<file path="src/rtl/ipu_pkg.sv">
// Shared types, opcodes and coprocessor instruction packing for the IPU frame sequencer.
package ipu_pkg;

    typedef enum logic [2:0] {
        ST_IDLE    = 3'd0,
        ST_PRELOAD = 3'd1,
        ST_ISSUE   = 3'd2,
        ST_WAIT    = 3'd3,
        ST_ROW_GAP = 3'd4
    } ipu_state_e;

    localparam logic [3:0] OP_CONV       = 4'b0101;
    localparam logic [3:0] OP_CONV_TRSP  = 4'b0110;
    localparam logic [3:0] OP_CONV_ROB   = 4'b0111;
    localparam logic [3:0] OP_B2G        = 4'b1000;
    localparam logic [3:0] OP_PHOTO_CONV = 4'b1110;
    localparam logic [3:0] OP_READ_IMAGE = 4'b1111;

    localparam int INST_CW = 9;

    // Coprocessor instruction layout: {10'b0, v, h, opcode}
    function automatic logic [31:0] pack_cp_inst(input logic [INST_CW-1:0] v,
                                                 input logic [INST_CW-1:0] h,
                                                 input logic [3:0]         op);
        return {10'b0, v, h, op};
    endfunction

endpackage

</file>
<file path="src/rtl/ipu_result_fifo.sv">
// Small synchronous FIFO buffering coprocessor result bytes ahead of the frame writer.
module ipu_result_fifo #(
    parameter int DEPTH = 4,
    parameter int WIDTH = 8
) (
    input  logic                       clk,
    input  logic                       rst_n,
    input  logic                       push,
    input  logic [WIDTH-1:0]           din,
    input  logic                       pop,
    output logic [WIDTH-1:0]           dout,
    output logic [$clog2(DEPTH):0]     count
);
    localparam int AW   = $clog2(DEPTH);
    localparam int CNTW = AW + 1;

    logic [WIDTH-1:0] mem_q [DEPTH];
    logic [AW-1:0]    wr_ptr_q, wr_ptr_d;
    logic [AW-1:0]    rd_ptr_q, rd_ptr_d;
    logic [CNTW-1:0]  count_q, count_d;
    logic             wr_en_s, rd_en_s;

    // Next-state pointers and occupancy; simultaneous push/pop keeps the count
    always_comb begin
        rd_en_s  = pop && (count_q != {CNTW{1'b0}});
        wr_en_s  = push && ((count_q != CNTW'(DEPTH)) || rd_en_s);
        wr_ptr_d = wr_en_s ? wr_ptr_q + AW'(1) : wr_ptr_q;
        rd_ptr_d = rd_en_s ? rd_ptr_q + AW'(1) : rd_ptr_q;
        case ({wr_en_s, rd_en_s})
            2'b10:   count_d = count_q + CNTW'(1);
            2'b01:   count_d = count_q - CNTW'(1);
            default: count_d = count_q;
        endcase
    end

    // Storage and pointer registers
    always_ff @(posedge clk or negedge rst_n) begin
        if (!rst_n) begin
            wr_ptr_q <= {AW{1'b0}};
            rd_ptr_q <= {AW{1'b0}};
            count_q  <= {CNTW{1'b0}};
            for (int i = 0; i < DEPTH; i++) begin
                mem_q[i] <= {WIDTH{1'b0}};
            end
        end else begin
            wr_ptr_q <= wr_ptr_d;
            rd_ptr_q <= rd_ptr_d;
            count_q  <= count_d;
            if (wr_en_s) begin
                mem_q[wr_ptr_q] <= din;
            end else begin
                mem_q[wr_ptr_q] <= mem_q[wr_ptr_q];
            end
        end
    end

    assign dout  = mem_q[rd_ptr_q];
    assign count = count_q;

endmodule

</file>
<file path="src/rtl/ipu_frame_sequencer.sv">
// Walks a frame: preloads K line-buffer rows, issues one convolution per pixel and
// buffers the selected result byte for the frame writer.
module ipu_frame_sequencer #(
    parameter int IMG_W        = 512,
    parameter int IMG_H        = 480,
    parameter int PIX_PER_WORD = 4,
    parameter int MAX_K        = 5,
    parameter int RES_DEPTH    = 4,
    parameter int CW           = 9
) (
    input  logic          clk,
    input  logic          rst_n,
    input  logic          start,
    input  logic [2:0]    k_size,
    input  logic [3:0]    opcode,
    input  logic          byte_sel,
    input  logic          abort,
    output logic [15:0]   mem_addr,
    output logic          lb_load,
    output logic [CW-1:0] lb_col,
    output logic          lb_shift,
    output logic          cp_req,
    output logic [31:0]   cp_inst,
    input  logic          cp_busy,
    input  logic          cp_done,
    input  logic [31:0]   cp_result,
    output logic          res_valid,
    output logic [7:0]    res_data,
    input  logic          res_ready,
    output logic          busy,
    output logic          done
);
    import ipu_pkg::*;

    localparam int WPR  = IMG_W / PIX_PER_WORD;
    localparam int WW   = 16 - CW;
    localparam int LLW  = $clog2(MAX_K + 1);
    localparam int CNTW = $clog2(RES_DEPTH) + 1;
    localparam logic [WW-1:0] LAST_WORD = WW'(WPR - 1);
    localparam logic [CW-1:0] LAST_COL  = CW'(IMG_W - 1);
    localparam logic [CW-1:0] LAST_ROW  = CW'(IMG_H - 1);

    ipu_state_e      state_q, state_d;
    logic            start_q;
    logic [2:0]      k_q, k_d;
    logic [3:0]      op_q, op_d;
    logic            byte_sel_q, byte_sel_d;
    logic [LLW-1:0]  lines_left_q, lines_left_d;
    logic [CW-1:0]   load_row_q, load_row_d;
    logic [WW-1:0]   word_q, word_d;
    logic [CW-1:0]   v_q, v_d;
    logic [CW-1:0]   h_q, h_d;
    logic            lb_load_q, lb_load_d;
    logic [CW-1:0]   lb_col_q, lb_col_d;
    logic            lb_shift_q, lb_shift_d;
    logic            cp_req_q, cp_req_d;
    logic [31:0]     cp_inst_q, cp_inst_d;
    logic            busy_q, busy_d;
    logic            done_q, done_d;

    logic            start_edge_s;
    logic [2:0]      k_eff_s;
    logic [CW:0]     gap_row_s;
    logic            push_s, pop_s, has_space_s;
    logic [7:0]      push_data_s;
    logic [CNTW-1:0] fifo_count_s;
    logic            unused_s;

    assign start_edge_s = start && !start_q;
    assign k_eff_s      = ((k_size == 3'd0) || (32'(k_size) > MAX_K)) ? 3'(MAX_K) : k_size;
    assign push_data_s  = byte_sel_q ? cp_result[23:16] : cp_result[7:0];
    assign pop_s        = res_valid && res_ready;
    // Outstanding requests count against space so a result can always be accepted
    assign has_space_s  = (32'(fifo_count_s) + 32'(cp_req_q)) < 32'(RES_DEPTH);
    assign unused_s     = ^{cp_result[31:24], cp_result[15:8]};

    // Sequencer next-state: abort overrides every state
    always_comb begin
        state_d      = state_q;
        k_d          = k_q;
        op_d         = op_q;
        byte_sel_d   = byte_sel_q;
        lines_left_d = lines_left_q;
        load_row_d   = load_row_q;
        word_d       = word_q;
        v_d          = v_q;
        h_d          = h_q;
        lb_load_d    = lb_load_q;
        lb_shift_d   = 1'b0;
        cp_req_d     = cp_req_q;
        cp_inst_d    = cp_inst_q;
        done_d       = 1'b0;
        push_s       = 1'b0;
        gap_row_s    = {1'b0, v_q} + (CW+1)'(k_q) - (CW+1)'(1);
        if (abort) begin
            state_d   = ST_IDLE;
            cp_req_d  = 1'b0;
            lb_load_d = 1'b0;
            done_d    = (state_q != ST_IDLE);
        end else begin
            case (state_q)
                ST_IDLE: begin
                    v_d        = {CW{1'b0}};
                    h_d        = {CW{1'b0}};
                    word_d     = {WW{1'b0}};
                    load_row_d = {CW{1'b0}};
                    cp_req_d   = 1'b0;
                    if (start_edge_s) begin
                        k_d          = k_eff_s;
                        op_d         = opcode;
                        byte_sel_d   = byte_sel;
                        lines_left_d = LLW'(k_eff_s);
                        lb_load_d    = 1'b1;
                        state_d      = ST_PRELOAD;
                    end else begin
                        lines_left_d = {LLW{1'b0}};
                        lb_load_d    = 1'b0;
                    end
                end
                ST_PRELOAD: begin
                    if (word_q == LAST_WORD) begin
                        word_d       = {WW{1'b0}};
                        lines_left_d = lines_left_q - LLW'(1);
                        if (lines_left_q == LLW'(1)) begin
                            lb_load_d = 1'b0;
                            state_d   = ST_ISSUE;
                        end else begin
                            load_row_d = (load_row_q < LAST_ROW) ? load_row_q + CW'(1) : LAST_ROW;
                        end
                    end else begin
                        word_d = word_q + WW'(1);
                    end
                end
                ST_ISSUE: begin
                    if (!cp_busy && has_space_s) begin
                        cp_req_d  = 1'b1;
                        cp_inst_d = pack_cp_inst(INST_CW'(v_q), INST_CW'(h_q), op_q);
                        state_d   = ST_WAIT;
                    end else begin
                        cp_req_d = 1'b0;
                    end
                end
                ST_WAIT: begin
                    if (cp_done) begin
                        push_s     = 1'b1;
                        cp_req_d   = 1'b0;
                        lb_shift_d = 1'b1;
                        if (h_q < LAST_COL) begin
                            h_d     = h_q + CW'(1);
                            state_d = ST_ISSUE;
                        end else if (v_q < LAST_ROW) begin
                            h_d     = {CW{1'b0}};
                            v_d     = v_q + CW'(1);
                            state_d = ST_ROW_GAP;
                        end else begin
                            done_d  = 1'b1;
                            state_d = ST_IDLE;
                        end
                    end else begin
                        cp_req_d = 1'b1;
                    end
                end
                ST_ROW_GAP: begin
                    // v already points at the new row; fetch its bottom kernel line, clamped
                    lines_left_d = LLW'(1);
                    word_d       = {WW{1'b0}};
                    lb_load_d    = 1'b1;
                    load_row_d   = (gap_row_s > {1'b0, LAST_ROW}) ? LAST_ROW : gap_row_s[CW-1:0];
                    state_d      = ST_PRELOAD;
                end
                default: begin
                    state_d = ST_IDLE;
                end
            endcase
        end
        lb_col_d = CW'(32'(word_d) * PIX_PER_WORD);
        busy_d   = (state_d != ST_IDLE);
    end

    // Sequencer state and registered outputs
    always_ff @(posedge clk or negedge rst_n) begin
        if (!rst_n) begin
            state_q      <= ST_IDLE;
            start_q      <= 1'b0;
            k_q          <= 3'd0;
            op_q         <= 4'd0;
            byte_sel_q   <= 1'b0;
            lines_left_q <= {LLW{1'b0}};
            load_row_q   <= {CW{1'b0}};
            word_q       <= {WW{1'b0}};
            v_q          <= {CW{1'b0}};
            h_q          <= {CW{1'b0}};
            lb_load_q    <= 1'b0;
            lb_col_q     <= {CW{1'b0}};
            lb_shift_q   <= 1'b0;
            cp_req_q     <= 1'b0;
            cp_inst_q    <= 32'd0;
            busy_q       <= 1'b0;
            done_q       <= 1'b0;
        end else begin
            state_q      <= state_d;
            start_q      <= start;
            k_q          <= k_d;
            op_q         <= op_d;
            byte_sel_q   <= byte_sel_d;
            lines_left_q <= lines_left_d;
            load_row_q   <= load_row_d;
            word_q       <= word_d;
            v_q          <= v_d;
            h_q          <= h_d;
            lb_load_q    <= lb_load_d;
            lb_col_q     <= lb_col_d;
            lb_shift_q   <= lb_shift_d;
            cp_req_q     <= cp_req_d;
            cp_inst_q    <= cp_inst_d;
            busy_q       <= busy_d;
            done_q       <= done_d;
        end
    end

    ipu_result_fifo #(
        .DEPTH (RES_DEPTH),
        .WIDTH (8)
    ) u_res_fifo (
        .clk   (clk),
        .rst_n (rst_n),
        .push  (push_s),
        .din   (push_data_s),
        .pop   (pop_s),
        .dout  (res_data),
        .count (fifo_count_s)
    );

    assign mem_addr  = {load_row_q, word_q};
    assign lb_load   = lb_load_q;
    assign lb_col    = lb_col_q;
    assign lb_shift  = lb_shift_q;
    assign cp_req    = cp_req_q;
    assign cp_inst   = cp_inst_q;
    assign res_valid = (fifo_count_s != {CNTW{1'b0}});
    assign busy      = busy_q;
    assign done      = done_q;

endmodule

</file>
<file path="config.mk">
export PLATFORM = asap7
export DESIGN_NAME = ipu_frame_sequencer
export DESIGN_NICKNAME = d
export VERILOG_FILES = /design/src/rtl/ipu_pkg.sv /design/src/rtl/ipu_result_fifo.sv /design/src/rtl/ipu_frame_sequencer.sv
export SDC_FILE = /design/constraint.sdc
export NUM_CORES = 1
export LEC_CHECK = 0
export BUFFER_PORTS_ARGS = -buffer_cell BUFx2_ASAP7_75t_R
export CAP_MARGIN = 30
export CORE_UTILIZATION = 45
export CORNER = BC
export DETAILED_ROUTE_END_ITERATION = 16
export PLACE_DENSITY = 0.74
export SLEW_MARGIN = 20
export SYNTH_ARGS = -nofsm -noshare
export SYNTH_HDL_FRONTEND = slang
export SYNTH_HIERARCHICAL = 1
export SYNTH_MINIMUM_KEEP_SIZE = 0
export SYNTH_SLANG_ARGS = --single-unit
</file>
<file path="constraint.sdc">
# times in ps, capacitances in fF
create_clock -name clk -period 290 [get_ports clk]
set_clock_uncertainty 20 [all_clocks]
set_input_delay 29 -clock clk [delete_from_list [all_inputs] [get_ports clk]]
set_output_delay 29 -clock clk [all_outputs]
set_load 1 [all_outputs]
</file>
<file path="asap7_excerpts/config.mk">
# From asap7/config.mk (excerpt)
# The design's config.mk overrides what is set with ?=.
export DONT_USE_CELLS          = *x1p*_ASAP7* *xp*_ASAP7*
export DONT_USE_CELLS          += SDF* ICG*
export MIN_ROUTING_LAYER       ?= M2
export MIN_CLK_ROUTING_LAYER   ?= M4
export MAX_ROUTING_LAYER       ?= M7
</file>
<file path="asap7_excerpts/tech.lef">
# From asap7/lef/asap7_tech_1x_201209.lef (excerpt)
LAYER M2
  TYPE ROUTING ;
  DIRECTION HORIZONTAL ;
  WIDTH 0.018 ;
  PITCH 0.045 0.036 ;
END M2
LAYER M3
  TYPE ROUTING ;
  DIRECTION VERTICAL ;
  PITCH 0.036 ;
  WIDTH 0.018 ;
END M3
LAYER M4
  TYPE ROUTING ;
  DIRECTION HORIZONTAL ;
  PITCH 0.048 ;
  WIDTH 0.024 ;
END M4
LAYER M5
  TYPE ROUTING ;
  DIRECTION VERTICAL ;
  PITCH 0.048 ;
  WIDTH 0.024 ;
END M5
LAYER M6
  TYPE ROUTING ;
  DIRECTION HORIZONTAL ;
  PITCH 0.064 ;
  WIDTH 0.032 ;
END M6
LAYER M7
  TYPE ROUTING ;
  DIRECTION VERTICAL ;
  PITCH 0.064 ;
  WIDTH 0.032 ;
  TYPE ROUTING ;
  DIRECTION VERTICAL ;
END M7
# From asap7/lef/asap7sc7p5t_28_R_1x_220121a.lef (excerpt)
SITE asap7sc7p5t
  CLASS CORE ;
  SIZE 0.054 BY 0.270 ;
END asap7sc7p5t
</file>
<file path="asap7_excerpts/setRC.tcl">
# From asap7/setRC.tcl (excerpt)
# kohm/um and fF/um, for estimates until the routed wires are extracted.
set_layer_rc -layer M2 -resistance 4.62311E-02 -capacitance 1.84542E-01
set_layer_rc -layer M3 -resistance 3.63251E-02 -capacitance 1.53955E-01
set_layer_rc -layer M4 -resistance 2.03083E-02 -capacitance 1.89434E-01
set_layer_rc -layer M5 -resistance 1.93005E-02 -capacitance 1.71593E-01
set_layer_rc -layer M6 -resistance 1.18619E-02 -capacitance 1.76146E-01
set_layer_rc -layer M7 -resistance 1.25311E-02 -capacitance 1.47030E-01
set_wire_rc -signal -resistance 3.23151E-02 -capacitance 1.73323E-01
set_wire_rc -clock -resistance 5.13971E-02 -capacitance 1.44549E-01
</file>
<file path="asap7_excerpts/cells.lib">
/* Parts of the Liberty data used for synthesis and timing (excerpt, values as in the source). It
   holds, for a selection of cell families, the type with the most total area after synthesis of run
   1. It also covers part of the worst setup path after layout of run 1. Delay tables are given for
   some arcs of that path, cut to the rows and columns near its slews and loads. Where several
   tables fit an arc's edges, the slowest sets its delay; tables that set no delay on this path are
   left out. The other tables are samples, cut to their first index points. All files have the units
   and conditions of the first. Everything else is left out. */
/* asap7/lib/NLDM/asap7sc7p5t_AO_RVT_FF_nldm_211120.lib.gz */
library (asap7sc7p5t_AO_RVT_FF_nldm_211120) {
  delay_model : table_lookup;
  capacitive_load_unit (1,ff);
  leakage_power_unit : "1pW";
  time_unit : "1ps";
  voltage_unit : "1V";
  nom_temperature : 0;
  nom_voltage : 0.77;
  operating_conditions (PVT_0P77V_0C) {
    process : 1;
    temperature : 0;
    voltage : 0.77;
  }
  lu_table_template (delay_template_7x7_x1) {
    variable_1 : input_net_transition;
    variable_2 : total_output_net_capacitance;
  }
  power_lut_template (power_template_7x7_x1) {
    variable_1 : input_transition_time;
    variable_2 : total_output_net_capacitance;
  }
  cell (AO211x2_ASAP7_75t_R) {
    area : 0.23328;
    pin (Y) {
      direction : output;
      function : "(A1 * A2) + (B) + (C)";
      timing () {
        related_pin : "A2";
        timing_sense : positive_unate;
        timing_type : combinational;
        cell_rise (delay_template_7x7_x1) {
          index_1 ("10, 20");
          index_2 ("2.88, 5.76, 11.52");
          values ( \
            "23.9385, 28.5103, 36.6463", \
            "25.8262, 30.3513, 38.5315" \
          );
        }
      }
    }
    pin (A1) {
      direction : input;
      capacitance : 0.99904;
    }
    pin (A2) {
      direction : input;
      capacitance : 0.946684;
    }
    pin (B) {
      direction : input;
      capacitance : 0.903784;
    }
    pin (C) {
      direction : input;
      capacitance : 0.944065;
    }
  }
  cell (AO21x1_ASAP7_75t_R) {
    area : 0.08748;
    leakage_power () {
      value : 82.0151;
    }
    pin (Y) {
      direction : output;
      function : "(A1 * A2) + (B)";
      internal_power () {
        related_pin : "B";
        when : "(!A1 * !A2)";
        rise_power (power_template_7x7_x1) {
          index_1 ("5, 10, 20");
          index_2 ("0.72, 1.44, 2.88");
          values ( \
            "0.124563, 0.130423, 0.135505", \
            "0.118582, 0.123404, 0.128664", \
            "0.11508, 0.119451, 0.125006" \
          );
        }
      }
    }
    pin (A1) {
      direction : input;
      capacitance : 0.620008;
    }
    pin (A2) {
      direction : input;
      capacitance : 0.634173;
    }
    pin (B) {
      direction : input;
      capacitance : 0.634463;
    }
  }
}
/* asap7/lib/NLDM/asap7sc7p5t_INVBUF_RVT_FF_nldm_220122.lib.gz */
library (asap7sc7p5t_INVBUF_RVT_FF_nldm_211120) {
  lu_table_template (delay_template_7x7_x1) {
    variable_1 : input_net_transition;
    variable_2 : total_output_net_capacitance;
  }
  cell (BUFx3_ASAP7_75t_R) {
    area : 0.08748;
    pin (Y) {
      direction : output;
      function : "A";
      timing () {
        related_pin : "A";
        timing_sense : positive_unate;
        timing_type : combinational;
        cell_rise (delay_template_7x7_x1) {
          index_1 ("10, 20, 40");
          index_2 ("2.88, 5.76, 11.52, 23.04");
          values ( \
            "14.7776, 17.6644, 22.9715, 33.2555", \
            "17.495, 20.3944, 25.6585, 35.9459", \
            "21.1285, 24.0605, 29.4169, 39.6587" \
          );
        }
      }
    }
    pin (A) {
      direction : input;
      capacitance : 0.693513;
    }
  }
  cell (INVx1_ASAP7_75t_R) {
    area : 0.04374;
    pin (Y) {
      direction : output;
      function : "!A";
      timing () {
        related_pin : "A";
        timing_sense : negative_unate;
        timing_type : combinational;
        cell_rise (delay_template_7x7_x1) {
          index_1 ("20, 40, 80");
          index_2 ("1.44, 2.88");
          values ( \
            "11.5546, 16.0743", \
            "15.3862, 21.4407", \
            "20.7902, 28.861" \
          );
        }
      }
    }
    pin (A) {
      direction : input;
      capacitance : 0.683716;
    }
  }
}
/* asap7/lib/NLDM/asap7sc7p5t_OA_RVT_FF_nldm_211120.lib.gz */
library (asap7sc7p5t_OA_RVT_FF_nldm_211120) {
  lu_table_template (delay_template_7x7_x1) {
    variable_1 : input_net_transition;
    variable_2 : total_output_net_capacitance;
  }
  cell (OA21x2_ASAP7_75t_R) {
    area : 0.10206;
    leakage_power () {
      value : 118.393;
    }
    pin (Y) {
      direction : output;
      function : "(A1 * B) + (A2 * B)";
      timing () {
        related_pin : "A2";
        timing_sense : positive_unate;
        timing_type : combinational;
        cell_rise (delay_template_7x7_x1) {
          index_1 ("5, 10, 20");
          index_2 ("1.44, 2.88");
          values ( \
            "15.2143, 17.7537", \
            "16.5926, 19.1316", \
            "19.3188, 21.8512" \
          );
        }
      }
    }
    pin (A1) {
      direction : input;
      capacitance : 0.618357;
    }
    pin (A2) {
      direction : input;
      capacitance : 0.64849;
    }
    pin (B) {
      direction : input;
      capacitance : 0.636321;
    }
  }
}
/* asap7/lib/NLDM/asap7sc7p5t_SIMPLE_RVT_FF_nldm_211120.lib.gz */
library (asap7sc7p5t_SIMPLE_RVT_FF_nldm_250407) {
  lu_table_template (delay_template_7x7) {
    variable_1 : input_net_transition;
    variable_2 : total_output_net_capacitance;
  }
  cell (AND2x2_ASAP7_75t_R) {
    area : 0.08748;
    pin (Y) {
      direction : output;
      function : "(A * B)";
      timing () {
        related_pin : "B";
        timing_sense : positive_unate;
        timing_type : combinational;
        cell_rise (delay_template_7x7) {
          index_1 ("20, 40");
          index_2 ("1.44, 2.88");
          values ( \
            "18.674, 21.1732", \
            "22.2, 24.7497" \
          );
        }
      }
    }
    pin (A) {
      direction : input;
      capacitance : 0.565527;
    }
    pin (B) {
      direction : input;
      capacitance : 0.577011;
    }
  }
  cell (FAx1_ASAP7_75t_R) {
    area : 0.20412;
    pin (CON) {
      direction : output;
      function : "(!A * !B) + (!A * !CI) + (!B * !CI)";
      timing () {
        related_pin : "B";
        timing_sense : negative_unate;
        timing_type : combinational;
        when : "(A * !CI)";
        cell_fall (delay_template_7x7) {
          index_1 ("10, 20");
          index_2 ("1.44, 2.88, 5.76, 11.52");
          values ( \
            "16.6264, 22.5406, 34.1489, 57.1813", \
            "19.5495, 25.5166, 37.1757, 60.2426" \
          );
        }
      }
    }
    pin (SN) {
      direction : output;
      function : "(A * B * !CI) + (A * !B * CI) + (!A * B * CI) + (!A * !B * !CI)";
    }
    pin (A) {
      direction : input;
      capacitance : 2.04328;
    }
    pin (B) {
      direction : input;
      capacitance : 2.24198;
    }
    pin (CI) {
      direction : input;
      capacitance : 1.65129;
    }
  }
}
/* asap7/lib/NLDM/asap7sc7p5t_SEQ_RVT_FF_nldm_220123.lib */
library (asap7sc7p5t_SEQ_RVT_FF_nldm_220123) {
  lu_table_template (delay_template_7x7) {
    variable_1 : input_net_transition;
    variable_2 : total_output_net_capacitance;
  }
  power_lut_template (passive_power_template_7x1) {
    variable_1 : input_transition_time;
  }
  cell (DFFASRHQNx1_ASAP7_75t_R) {
    area : 0.37908;
    leakage_power () {
      value : 190.671;
    }
    pin (QN) {
      direction : output;
      function : "IQN";
      timing () {
        related_pin : "CLK";
        timing_sense : non_unate;
        timing_type : rising_edge;
        cell_rise (delay_template_7x7) {
          index_1 ("10, 20");
          index_2 ("1.44, 2.88");
          values ( \
            "42.001, 47.8334", \
            "44.7092, 50.5411" \
          );
        }
      }
    }
    pin (CLK) {
      direction : input;
      capacitance : 0.503152;
      internal_power () {
        when : "(!D * !RESETN * !SETN * !QN)";
        rise_power (passive_power_template_7x1) {
          index_1 ("5, 10, 20");
          values ( \
            "0.3345, 0.32966, 0.324972" \
          );
        }
      }
    }
    pin (D) {
      direction : input;
      capacitance : 0.623429;
    }
    pin (RESETN) {
      direction : input;
      capacitance : 0.802909;
    }
    pin (SETN) {
      direction : input;
      capacitance : 1.16446;
    }
    ff (IQN,IQNN) {
      clear : "!SETN";
      clocked_on : "CLK";
      next_state : "!D";
      preset : "!RESETN";
    }
  }
}
</file>
# Word-level counts from Yosys, hierarchy flattened
# Index checks and enable logic that the tools add are counted.
# W data, S select, Z words.
# totals
reg_bits	115
latchBits	0
ramBits	0
rom_bits	0
wordCells	153
n_memories	0
# classes
addsub	12
mul	0
div	0
order_cmp	9
eq_ne	17
n_shift	0
n_mux	59
n_bitwise	3
reduce_logical	30
# ops
cell	count
$mux W9	10
$bwmux W32	2
$mux W8	6
$pmux W9 S2	2
$mux W3	11
$bmux W8 S2	2
$mux W32	1
$add A9 B1 Y9 const B	3
$lt A9 B9 Y1 const B	3
$pmux W9 S3	1
$demux W8 S2	1
$mux W1	15
$pmux W3 S5	1
$mux W7	2
$pmux W7 S2	1
$ne A3 B3 Y1 const B	4
$reduce_and A3 Y1	4
$reduce_bool A3 Y1	4
$add A9 B3 Y10	1
$gt A10 B9 Y1 const B	1
$ne A2 B2 Y1 const B	5
$sub A10 B1 Y10 const B	1
$pmux W3 S3	1
$reduce_and A4 Y1	2
other kinds (28)	46

# Depth between registers and ports, before layout
# Gate-level depths: netlist of run 1.
# depth
word_depth	7
depth_mapped	12
mapped_depth_nobuf	10

# Cells and area by module
# The synthesis of run 1 kept the hierarchy.
# by_module_without_submodules
mod	instances	cells_per_inst	area_each_um2	seq_area_each_um2
ipu_frame_sequencer	1	549	72.565	28.810
ipu_result_fifo	1	217	31.012	14.784

# Least setup slack after synthesis of run 1
# Ideal clock, no wire load.
# synth_path
path_type	reg-to-reg
startpoint	register v_q[1]
endpoint	register load_row_q[5]
arrival_ps	279.9
required_ps	254.7
path_slack_ps	-25.2
stages_incl_launch_ff	13
path_cell_list	DFFASRHQNx1 > BUFx3 > XOR2x2 > AO21x1 > FAx1 > INVx1 > AND2x2 > AND5x1 > AO22x1 > BUFx2 > OR2x2 > OA211x2 > AOI211x1
# synth_between
elab_chain_cells	5
# synth_lines
item	line	rtl
start: declaration	ipu_frame_sequencer.sv:51	logic [CW-1:0] v_q, v_d;
start signal: assignment	ipu_frame_sequencer.sv:191	v_q <= {CW{1'b0}};
start signal: assignment	ipu_frame_sequencer.sv:209	v_q <= v_d;
$add A9 B3 Y10 (*)	ipu_frame_sequencer.sv:94	gap_row_s = {1'b0, v_q} + (CW+1)'(k_q) - (CW+1)'(1);
$sub A10 B1 Y10 (*)	ipu_frame_sequencer.sv:94	
$gt A10 B9 Y1	ipu_frame_sequencer.sv:168	load_row_d = (gap_row_s > {1'b0, LAST_ROW}) ? LAST_ROW : gap_row_s[CW-1:0];
$mux W9 (*)	ipu_frame_sequencer.sv:168	
$pmux W9 S3 (*)	ipu_frame_sequencer.sv:101	case (state_q)
end signal: assignment	ipu_frame_sequencer.sv:189	load_row_q <= {CW{1'b0}};
end signal: assignment	ipu_frame_sequencer.sv:207	load_row_q <= load_row_d;
end: declaration	ipu_frame_sequencer.sv:49	logic [CW-1:0] load_row_q, load_row_d;
# Mark *: on every way between the ends. The rest lies on a longest branch, timed or not.
# A chain may end at the register's enable or synchronous reset.

# Final worst setup path of run 1
# layout_path
startpoint	register v_q[1]
endpoint	register load_row_q[4]
# Same word-level chain as after synthesis.

# The excerpt's cells in the synthesized netlist of run 1
# synth_cells_by_type
cell	count	total_area_um2
DFFASRHQNx1	115	43.594
AO21x1	82	7.173
OA21x2	64	6.532
INVx1	90	3.937
AND2x2	25	2.187
AO211x2	4	0.933
BUFx3	4	0.350
FAx1	1	0.204
other types (33)	381	38.666
total	766	103.576

# Worst setup path after layout of run 1, arc by arc
# With extracted wires. A load is pins plus wire; the timer also models wire resistance, so a delay can differ from the table's value at that load.
# layout_path_start
path_type	reg-to-reg
launch_clock_arrival_ps	63.3
# layout_arcs
cell	arc	edge_in_out	wire_delay_in_ps	input_transition_ps	load_fF	arc_delay_ps
DFFASRHQNx1	CLK -> QN	rise -> rise	0.0	11.6	1.77	43.7
BUFx3	A -> Y	rise -> rise	0.1	20.6	10.11	24.2
AND2x2	B -> Y	rise -> rise	0.4	24.4	2.29	20.9
FAx1	B -> CON	rise -> fall	0.1	11.3	3.36	24.7
INVx1	A -> Y	fall -> rise	0.6	41.0	2.15	18.5
AND3x1	C -> Y	rise -> rise	0.2	23.1	2.11	23.9
OA21x2	A2 -> Y	rise -> rise	0.2	17.6	1.30	18.4
OA211x2	A2 -> Y	rise -> rise	0.1	8.8	0.70	18.3
OA21x2	A2 -> Y	rise -> rise	0.1	7.9	2.50	17.8
AO211x2	A2 -> Y	rise -> rise	0.3	12.0	3.16	24.6
OA211x2	A1 -> Y	rise -> rise	0.2	14.7	0.68	20.6
# layout_path_end
arrival_ps	321.0
required_ps	318.4
path_slack_ps	-2.6

==> results of run 1 <==
==> layout by cell type (no fill, tap or decap), types with 2 or more instances in the layout <==
cell type,synthesis,final
INVx4,0,2
BUFx6f,9,8
BUFx10,0,16
OR2x2,18,18
AO21x2,10,11
INVx5,0,7
OR4x1,8,8
INVx3,0,2
BUFx3,4,32
XNOR2x2,15,15
AO211x2,4,4
TIELOx1,1,12
AOI22x1,2,2
OA21x2,64,64
NAND2x1,63,63
INVx1,90,90
NOR3x1,3,3
DFFASRHQNx1,115,115
AND3x1,38,38
NAND3x1,4,4
OR5x1,5,5
TIEHIx1,2,115
OA211x2,20,20
CKINVDCx6p67,0,3
OR3x1,30,30
AND4x1,5,5
OR3x2,2,2
OAI21x1,28,28
AO221x1,2,2
AO32x1,7,7
XOR2x2,5,5
AO21x1,82,81
AOI211x1,3,3
NOR2x1,26,26
AND5x1,2,2
AOI21x1,14,14
AND2x2,25,25
BUFx2,52,167
==> worst min-delay path, stage by stage <==
cell and delay [ps]:
BUFx2 10, AND2x2 13, AO21x1 12, BUFx2 15
OA21x2 17
==> per-stage QoR <==
stage,cells,setup WS [ps],util [%]
after floorplan,890,-20.0,-
after global placement,1061,1.92,52.0
after detailed placement,1061,0.141,52.0
after CTS,1171,-3.81,57.1
after global routing,1173,-9.09,57.1
final,1173,-2.64,57.1
==> cell usage after synthesis (all sizes together), types with 3 or more instances <==
library cell	number
AOI211	3
AND3	38
AO21	92
AOI21	14
OAI21	28
NAND2	63
INV	90
AND2	25
OR5	5
OA21	64
AO32	7
NOR3	3
OR4	9
NAND3	4
XOR2	5
OR2	19
AND4	5
XNOR2	15
NOR2	26
OR3	32
OA211	20
AO211	4
DFFASRHQN	115
BUF	66
==> sequential cells by signal, summed over array words and instances (netlist names), 4 cells and up <==
signal / count
cp_inst: 22
h_q: 9
lb_col: 7
load_row_q: 9
op_q: 4
u_res_fifo/mem_q: 32
v_q: 9
==> power by group through the flow <==
stage          combinational (uW)  clock [uW]  sequential (uW)
2_1_floorplan                 619           0              589
3_3_place_gp                  762           0              605
3_5_place_dp                  767           0              605
4_1_cts                       810         695              596
5_1_grt                       846         716              601
6_report                      811         690              596
==> repair_timing <==
| item | CTS | global route |
|---|---|---|
| gates resized for setup | 0 | 1 |
| setup endpoints to repair | 5 | 9 |
| cloned | 0 | 0 |
| pin swaps | 5 | 1 |
| setup buffers | 2 | 0 |
| hold buffers | 76 | 2 |
| endpoints found under the hold margin | 89 | 2 |
==> cell type report <==
class	instances	area share, %
inverters	90	3.07
well taps	110	2.50
clock buffers	18	2.76
repair buffers	207	12.6
tie cells	127	4.33
clock inverters	14	1.63
multi-input cells	492	39.2
flip-flops and latches	115	34.0
==> worst paths after layout <==
check	start	endpoint	slack, ps
worst max-delay path	v_q[1]	load_row_q[4]	-3
worst min-delay path	cp_result[6]	u_res_fifo/mem_q[30]	3
worst max register to register	v_q[1]	load_row_q[4]	-3
worst min register to register	lb_col[8]	lb_col[8]	22
max in group asynchronous	rst_n	op_q[0]	199
min in group asynchronous	rst_n	load_row_q[1]	5
==> layer usage <==
metal / vias up / track usage (%) / share of wire [%]
M1: 3008 / - / -
M2: 4314 / 20.2 / 37
M3: 484 / 18.3 / 51
M4: 102 / 2.22 / 8.5
M5: 0 / 2.73 / 3.8
M6: 0 / 0 / 0
M7: - / 0 / 0
==> logic make-up (layout without fill, tap and decap cells) <==
| kind of cell | count (synthesis) | after routing | synth area share [%] |
|---|---|---|---|
| AO/OA/AOI/OAI | 240 | 240 | 24.6 |
| buffers and inverters | 156 | 329 | 9.32 |
| adder cells (fa/ha/maj) | 1 | 1 | 0.197 |
| other | 3 | 127 | 0.127 |
| AND/OR/NAND/NOR | 231 | 231 | 20.5 |
| flip-flops | 115 | 115 | 42.1 |
| XOR/XNOR | 20 | 20 | 3.10 |
==> results.yml, run 1 <==
place:
  place.gp.congestion: 0.562
  dp_hpwl_um: 1520
  place_area_um2: 117
  port_buffers: 89
finish:
  multi_input_area_um2: 50.2
  fin_area_um2: 128
  seqCellArea_um2: 43.6
  layout-drive-gt1-share_pct: 38.4
  n_antenna_cell: 0
  fin_nets: 1098
  fill_cells: 1183
  syn_to_final_growth_pct: 23.9
synth:
  yosys_warnings: 33
  syn_avg_cell_area_um2: 0.135
  async_flop_share_pct: 100
  syn_inst: 766
  synth.yosys.seq_area_share_pct: 42.1
  synthFlopType: "DFFASRHQNx1"
  synth_cell_type_count: 41
  yosys.area.top_type: "DFFASRHQNx1"
  synth_top_area_share_pct: 42.1
  ys_ff_latch: 115
  netlist_top_cells_area: "DFFASRHQNx1, AO21x1, OA21x2"
  netlist_area_um2: 104
drt:
  wl_m4_um: 184
  route.detailed.drc: 0
  num_vias: 7908
  wire_per_inst_um: 1.84
  ant_nets: 0
  firstDrtPassIters: 4
  drt-initial-drc-count: 190
  wirelength_um: 2160
  dr_wl_m3_um: 1100
  m2_length_um: 794
  viasPerCell: 6.74
power_and_ir_drop:
  p_int_uw: 1330
  switching_share_pct: 36.4
  vdd_drop_max_mv: 8.43
  leakage_uw: 0.0698
  p_sw_uw: 764
  sequentialPowerShare_pct: 28.4
  power_density_nw_per_um2: 16300
  pwr-share-comb_pct: 38.7
  clkPwrFrac_pct: 32.9
  power_uw: 2100
die:
  coreArea_um2: 225
  die_h_um: 17.2
  die_area_um2: 295
  rows: 55
  fp.dieW_um: 17.2
  ios: 118
  start_util_pct: 46.1
critical_path:
  critPathBufInv: 2
  crit_required_ps: 318
  crit_cells: 10
  ff2ff_path_depth: 10
  crit_path_start_kind: "flip-flop"
  cp.arrival_ps: 321
  worstPathMaxFanout: 11
  cp-end-kind: "flip-flop"
  path_cells: "BUFx3 -> AND2x2 -> FAx1 -> INVx1 -> AND3x1 -> OA21x2 -> OA211x2 -> OA21x2 -> AO211x2 -> OA211x2"
  path_delay_family: "compound AO/OA/AOI/OAI gates"
  critPathKind: "reg -> reg"
  critPathSlowestCell: "DFFASRHQNx1"
  cpPeakStageDelay_ps: 44
cts:
  cts_made_buffers: 17
  cts-htree-levels: 4
  clk_path_buf_depth: 2
  clock-sinks: 115
  clk_pin_slew_ps: 12
  clockRootBuffer: "BUFx4"
  cts_tree: "built"
  clk_latency_ps: 65
sta:
  setup_viol: 3
  slew_headroom_pct: 72.9
  maxSlewViolCount: 0
  worst_slack_ps: -2.64
  hold_slack_ps: 3.49
  hold_viol: 0
  tightest_slew_ps: 86.6
  finalSetupTns_ps: -3.50
  grt_setup_unrepaired: "yes"
  timing.final.crit_share_pct: 101
  min_period_ps: 293
  fmax_mhz: 3420
outcome:
  status: "finished, violations left"
  violations: "setup timing"
hold_path:
  whs_path_depth: 5
  min_path_type: "in -> reg"
global_route:
  grt_usage_pct: 8.89
  grt_pass1_vias: 7179
  grt_max_degree: 45
  grt_overflow: 0
  grt_pass1_wl_um: 3470
job:
  cap_violations: 0
No activity file was read; power rests on OpenSTA's default activity.
==> run 2: changes to the inputs <==
- CORE_MARGIN: not set -> 1.5
- REMOVE_ABC_BUFFERS: not set -> 1
==> run 2 against run 1 <==
The flow still finishes with violations (setup timing). Sequential share of layout area shrank 0.054 points. Via count grew 0.25%. Sequential power shrank 0.8%. Clock power grew 4.5%. Largest cell class unchanged.
==> results.yml, run 2 (synthesized netlist as in run 1, its figures left out) <==
drt:
  ant_nets: 0
  routed.top_layer: "M5"
  wirelength_um: 2190
  wire_per_inst_um: 1.86
  route.detailed.drc: 0
  firstDrtPassIters: 6
  wl_m4_um: 197
  viasPerCell: 6.72
  drt-initial-drc-count: 205
  dr_wl_m3_um: 1110
  num_vias: 7928
  m2_length_um: 799
cts:
  clk_latency_ps: 61
  cts_tree: "built"
  cts_made_buffers: 17
  clk_pin_slew_ps: 11
  clockRootBuffer: "BUFx4"
  clock-sinks: 115
  cts-htree-levels: 4
  clk_path_buf_depth: 2
critical_path:
  cp-end-kind: "flip-flop"
  crit_path_start_kind: "flip-flop"
  r2r-start: "v_q[1]"
  critPathKind: "reg -> reg"
  crit_required_ps: 316
  ff2ff_path_depth: 10
  worstPathMaxFanout: 4
  reg2reg_to: "load_row_q[1]"
  rrSetupSlack_ps: -1
  cp.arrival_ps: 317
finish:
  largest_register: "u_res_fifo/mem_q"
  fin_area_um2: 128
  n_antenna_cell: 0
  final_cell_mix: "BUFx2, DFFASRHQNx1, TIEHIx1"
  fin_cells: 1180
  fin_nets: 1105
  final_common_cell: "BUFx2"
  syn_to_final_growth_pct: 24.1
  largest_reg_flops: 32
  layout-drive-gt1-share_pct: 38.9
  fill_cells: 1198
place:
  dp_hpwl_um: 1510
  place_area_um2: 117
  dpl.cell_count: 1067
  pre_cts_slack_ps: -6.22
  port_buffers: 89
  place.gp.congestion: 0.569
hold_path:
  min_from: "k_size[2]"
  worstHoldEndpoint: "lines_left_q[2]"
  min_path_type: "in -> reg"
  whs_path_depth: 6
global_route:
  grt_overflow: 0
  grt_max_degree: 45
  grt_pass1_vias: 7271
  grt_pass1_wl_um: 3500
  grt_usage_pct: 8.12
sta:
  tightest_slew_ps: 100
  hold_viol: 0
  timing.final.crit_share_pct: 100
  min_period_ps: 291
  fmax_mhz: 3430
  worst_slack_ps: -1.23
  setup_viol: 4
  maxSlewViolCount: 0
  grt_setup_unrepaired: "yes"
  slew_headroom_pct: 68.7
die:
  die_h_um: 18.2
  coreArea_um2: 225
  die_area_um2: 330
  ios: 118
  rows: 55
  fp.dieW_um: 18.2
  start_util_pct: 46.1
power_and_ir_drop:
  power_density_nw_per_um2: 16600
  vdd_drop_max_mv: 5.69
  leakage_uw: 0.0708
  power_uw: 2140
job:
  cap_violations: 0
outcome:
  violations: "setup timing"
  status: "finished, violations left"
run 2: cell types whose count changed in the layout (fill, tap and decap cells not counted), sizes merged:
cell     delta
BUF        +12
INV         -2
CKINVDC     -3
run 2: critical path, cell delays in order, from the launching register on:
cell and delay [ps]:
DFFASRHQNx1 44, XOR2x2 29, AO21x2 15, FAx1 24
INVx1 18, AND3x1 25, OA21x2 18, OA211x2 18
OA21x2 18, AO211x2 24, OA211x2 20
run 2: area by class of cell:
cell class,instances,area (um^2),area share [%]
Inverter,90,3.94,3.06
Clock buffer,23,4.49,3.49
Clock inverter,9,0.802,0.624
Sequential cell,115,43.6,33.9
Multi-Input combinational cell,492,50.4,39.2
Tap cell,110,3.21,2.50
Tie cell,127,5.55,4.32
Timing Repair Buffer,214,16.5,12.8
run 2: how the worst max path moves through the flow:
stage	start	endpoint	slack, ps	cells after the start
2_1_floorplan	v_q[1]	load_row_q[6]	-34	10
3_3_place_gp	v_q[1]	load_row_q[5]	-3	10
3_5_place_dp	v_q[1]	load_row_q[5]	-6	10
4_1_cts	k_q[1]	load_row_q[1]	-3	10
5_1_grt	v_q[1]	load_row_q[1]	-8	10
6_report	v_q[1]	load_row_q[1]	-1	10
run 2: repair_timing:
| action | 4_1_cts | 5_1_grt |
|---|---|---|
| pin swaps | 5 | 10 |
| resized for setup | 1 | 2 |
| endpoints found under the setup margin | 6 | 7 |
| hold endpoints to repair | 83 | 1 |
| hold buffers | 78 | 1 |
| setup buffers | 1 | 1 |
run 2: routing by layer:
layer  track usage [%]  up-vias
M1                   -     3022
M2                18.1     4364
M3                16.8      461
M4                2.11       81
M5                2.60        0
M6                   0        0
M7                   0        -
run 2: per-stage QoR:
stage / hold slack, ps / TNS [ps] / utilization (%)
after floorplan: -7.90 / -333 / -
after global placement: 11.2 / -10.5 / 52.1
after detailed placement: 11.3 / -20.3 / 52.1
after CTS: 0.0186 / -10.0 / 57.1
after global routing: 1.73 / -35.3 / 57.2
final: 3.81 / -3.67 / 57.2
run 2: report_power, final:
part / leakage [uW] / switching (uW) / internal (uW)
logic: 0.0532 / 389 / 434
clock network: 0.00484 / 274 / 448
registers: 0.0127 / 68.7 / 523
total: 0.0708 / 731 / 1400
==> run 3: changes to the inputs <==
- PLACE_DENSITY: 0.74 -> 0.69
==> run 3 against run 2 <==
The run still ends with setup timing unresolved. Highest routed layer unchanged. Clock power down 4.7%. Count of clock-buffer cells in the layout down 4. Utilization up 0.12 points. First-iteration DRC count down 34%. Die area unchanged. Maximum frequency down 1.3%. Via count down 0.47%. Critical path depth unchanged. Total power down 1.1%. Sequential cell count unchanged. Register-to-register slack worse by 4 ps. Setup slack worse by 3.8 ps.
==> results.yml, run 3 (synthesized netlist as in run 1, its figures left out) <==
critical_path:
  critPathKind: "reg -> reg"
  worstPathMaxFanout: 4
  cp-end-kind: "flip-flop"
  crit_required_ps: 317
  cpPeakStageDelay_ps: 47
  rrSetupSlack_ps: -5
  critPathSlowestCell: "DFFASRHQNx1"
  path_delay_family: "compound AO/OA/AOI/OAI gates"
  path_cells: "XOR2x2 -> AO21x2 -> FAx1 -> BUFx3 -> AND3x4 -> OA21x2 -> OA211x2 -> OA21x2 -> AO211x2 -> OA211x2"
  cp.arrival_ps: 322
  critPathBufInv: 1
  crit_path_start_kind: "flip-flop"
finish:
  layout-drive-gt1-share_pct: 39.0
  n_antenna_cell: 0
  final_common_cell: "BUFx2"
  largest_register: "u_res_fifo/mem_q"
  fill_cells: 1223
  final_cell_mix: "BUFx2, DFFASRHQNx1, TIEHIx1"
  syn_to_final_growth_pct: 24.3
  largest_reg_flops: 32
  fin_nets: 1106
  fin_area_um2: 129
sta:
  hold_viol: 0
  grt_setup_unrepaired: "yes"
  slew_headroom_pct: 65.1
  timing.final.crit_share_pct: 102
  setup_viol: 5
  worst_slack_ps: -5.02
  maxSlewViolCount: 0
  fmax_mhz: 3390
  min_period_ps: 295
  tightest_slew_ps: 112
drt:
  route.detailed.drc: 0
  wire_per_inst_um: 1.87
  wirelength_um: 2210
  firstDrtPassIters: 4
  dr_wl_m3_um: 1140
  ant_nets: 0
  num_vias: 7891
  drt-initial-drc-count: 136
  viasPerCell: 6.68
  m2_length_um: 812
  wl_m4_um: 180
power_and_ir_drop:
  power_density_nw_per_um2: 16400
  leakage_uw: 0.0710
  vdd_drop_max_mv: 4.40
cts:
  clock-sinks: 115
  cts_made_buffers: 17
  clk_pin_slew_ps: 11
  clk_latency_ps: 62
  clockRootBuffer: "BUFx4"
  clk_path_buf_depth: 2
  cts_tree: "built"
  cts-htree-levels: 4
place:
  place_area_um2: 117
  pre_cts_slack_ps: -7.65
  place.gp.congestion: 0.558
  port_buffers: 89
  dp_hpwl_um: 1540
global_route:
  grt_pass1_wl_um: 3580
  grt_pass1_vias: 7443
  grt_max_degree: 45
  grt_usage_pct: 8.28
  grt_overflow: 0
outcome:
  status: "finished, violations left"
  violations: "setup timing"
job:
  cap_violations: 0
die:
  ios: 118
  fp.dieW_um: 18.2
  die_area_um2: 330
  coreArea_um2: 225
  rows: 55
  start_util_pct: 46.1
  die_h_um: 18.2
hold_path:
  min_path_type: "in -> reg"
[run 3: cell count changes in the layout (fill, tap and decap cells not counted)]
cell and change:
BUFx3 +1, INVx4 -3, AND3x4 +1, AND3x1 -1
CKINVDCx6p67 +1, INVx3 +2, BUFx6f +2, BUFx2 -3
BUFx8 -1, BUFx12 -2, INVx5 +4
[run 3: repair_timing]
item                                   in CTS  in global routing
pin swaps                                   9                  7
endpoints found under the hold margin      89                  0
hold buffers                               77                  0
resized for setup                           4                  1
setup buffers                               2                  0
setup endpoints to repair                   6                  7
[run 3: report_power, final]
group          switching (uW)  internal, uW
sequential               66.3           522
clock                     293           394
combinational             396           441
[run 3: final timing paths]
kind / from / to / cells after the start
max reg2reg: v_q[1] / load_row_q[3] / 10
min reg2reg: lb_col[8] / lb_col[8] / 1
min in group asynchronous: rst_n / h_q[6] / 5
min: cp_result[6] / u_res_fifo/mem_q[14] / 5
max in group asynchronous: rst_n / lb_col[3] / 5
max: v_q[1] / load_row_q[3] / 10
[run 3: stage by stage]
| stage | util (%) | cells | hold slack [ps] | setup TNS, ps | power, uW |
|---|---|---|---|---|---|
| CTS | 57.3 | 1181 | 0.110 | -15.5 | 2120 |
| global placement | 52.3 | 1070 | 11.2 | -19.8 | 1380 |
| global route | 57.4 | 1181 | 0.0799 | -50.6 | 2180 |
| floorplan | - | 824 | -7.90 | -333 | 1170 |
| detailed placement | 52.3 | 1070 | 11.3 | -34.7 | 1390 |
| finish | 57.4 | 1181 | 2.16 | -19.3 | 2110 |
[run 3: worst reg2reg max path: stages, from the launching register on]
cell and delay [ps]:
DFFASRHQNx1 47, XOR2x2 24, AO21x2 22, FAx1 27
BUFx3 22, AND3x4 21, OA21x2 17, OA211x2 19
OA21x2 18, AO211x2 25, OA211x2 21
[run 3: final cells by class]
class / instances / area [um^2] / share of cell area [%]
clock buffer: 19 / 3.78 / 2.93
clock inverter: 13 / 1.44 / 1.12
inverter: 90 / 3.94 / 3.06
multi-input combinational: 492 / 50.5 / 39.2
sequential: 115 / 43.6 / 33.9
tap: 110 / 3.21 / 2.49
tie: 127 / 5.55 / 4.31
timing repair buffer: 215 / 16.7 / 13.0
[run 3: routing by layer]
metal | up-vias | share of wire, % | global-route usage [%]
M1 | 3024 | - | -
M2 | 4346 | 37 | 18.6
M3 | 432 | 52 | 17.4
M4 | 89 | 8.1 | 1.98
M5 | 0 | 3.4 | 2.27
M6 | 0 | 0 | 0
M7 | - | 0 | 0
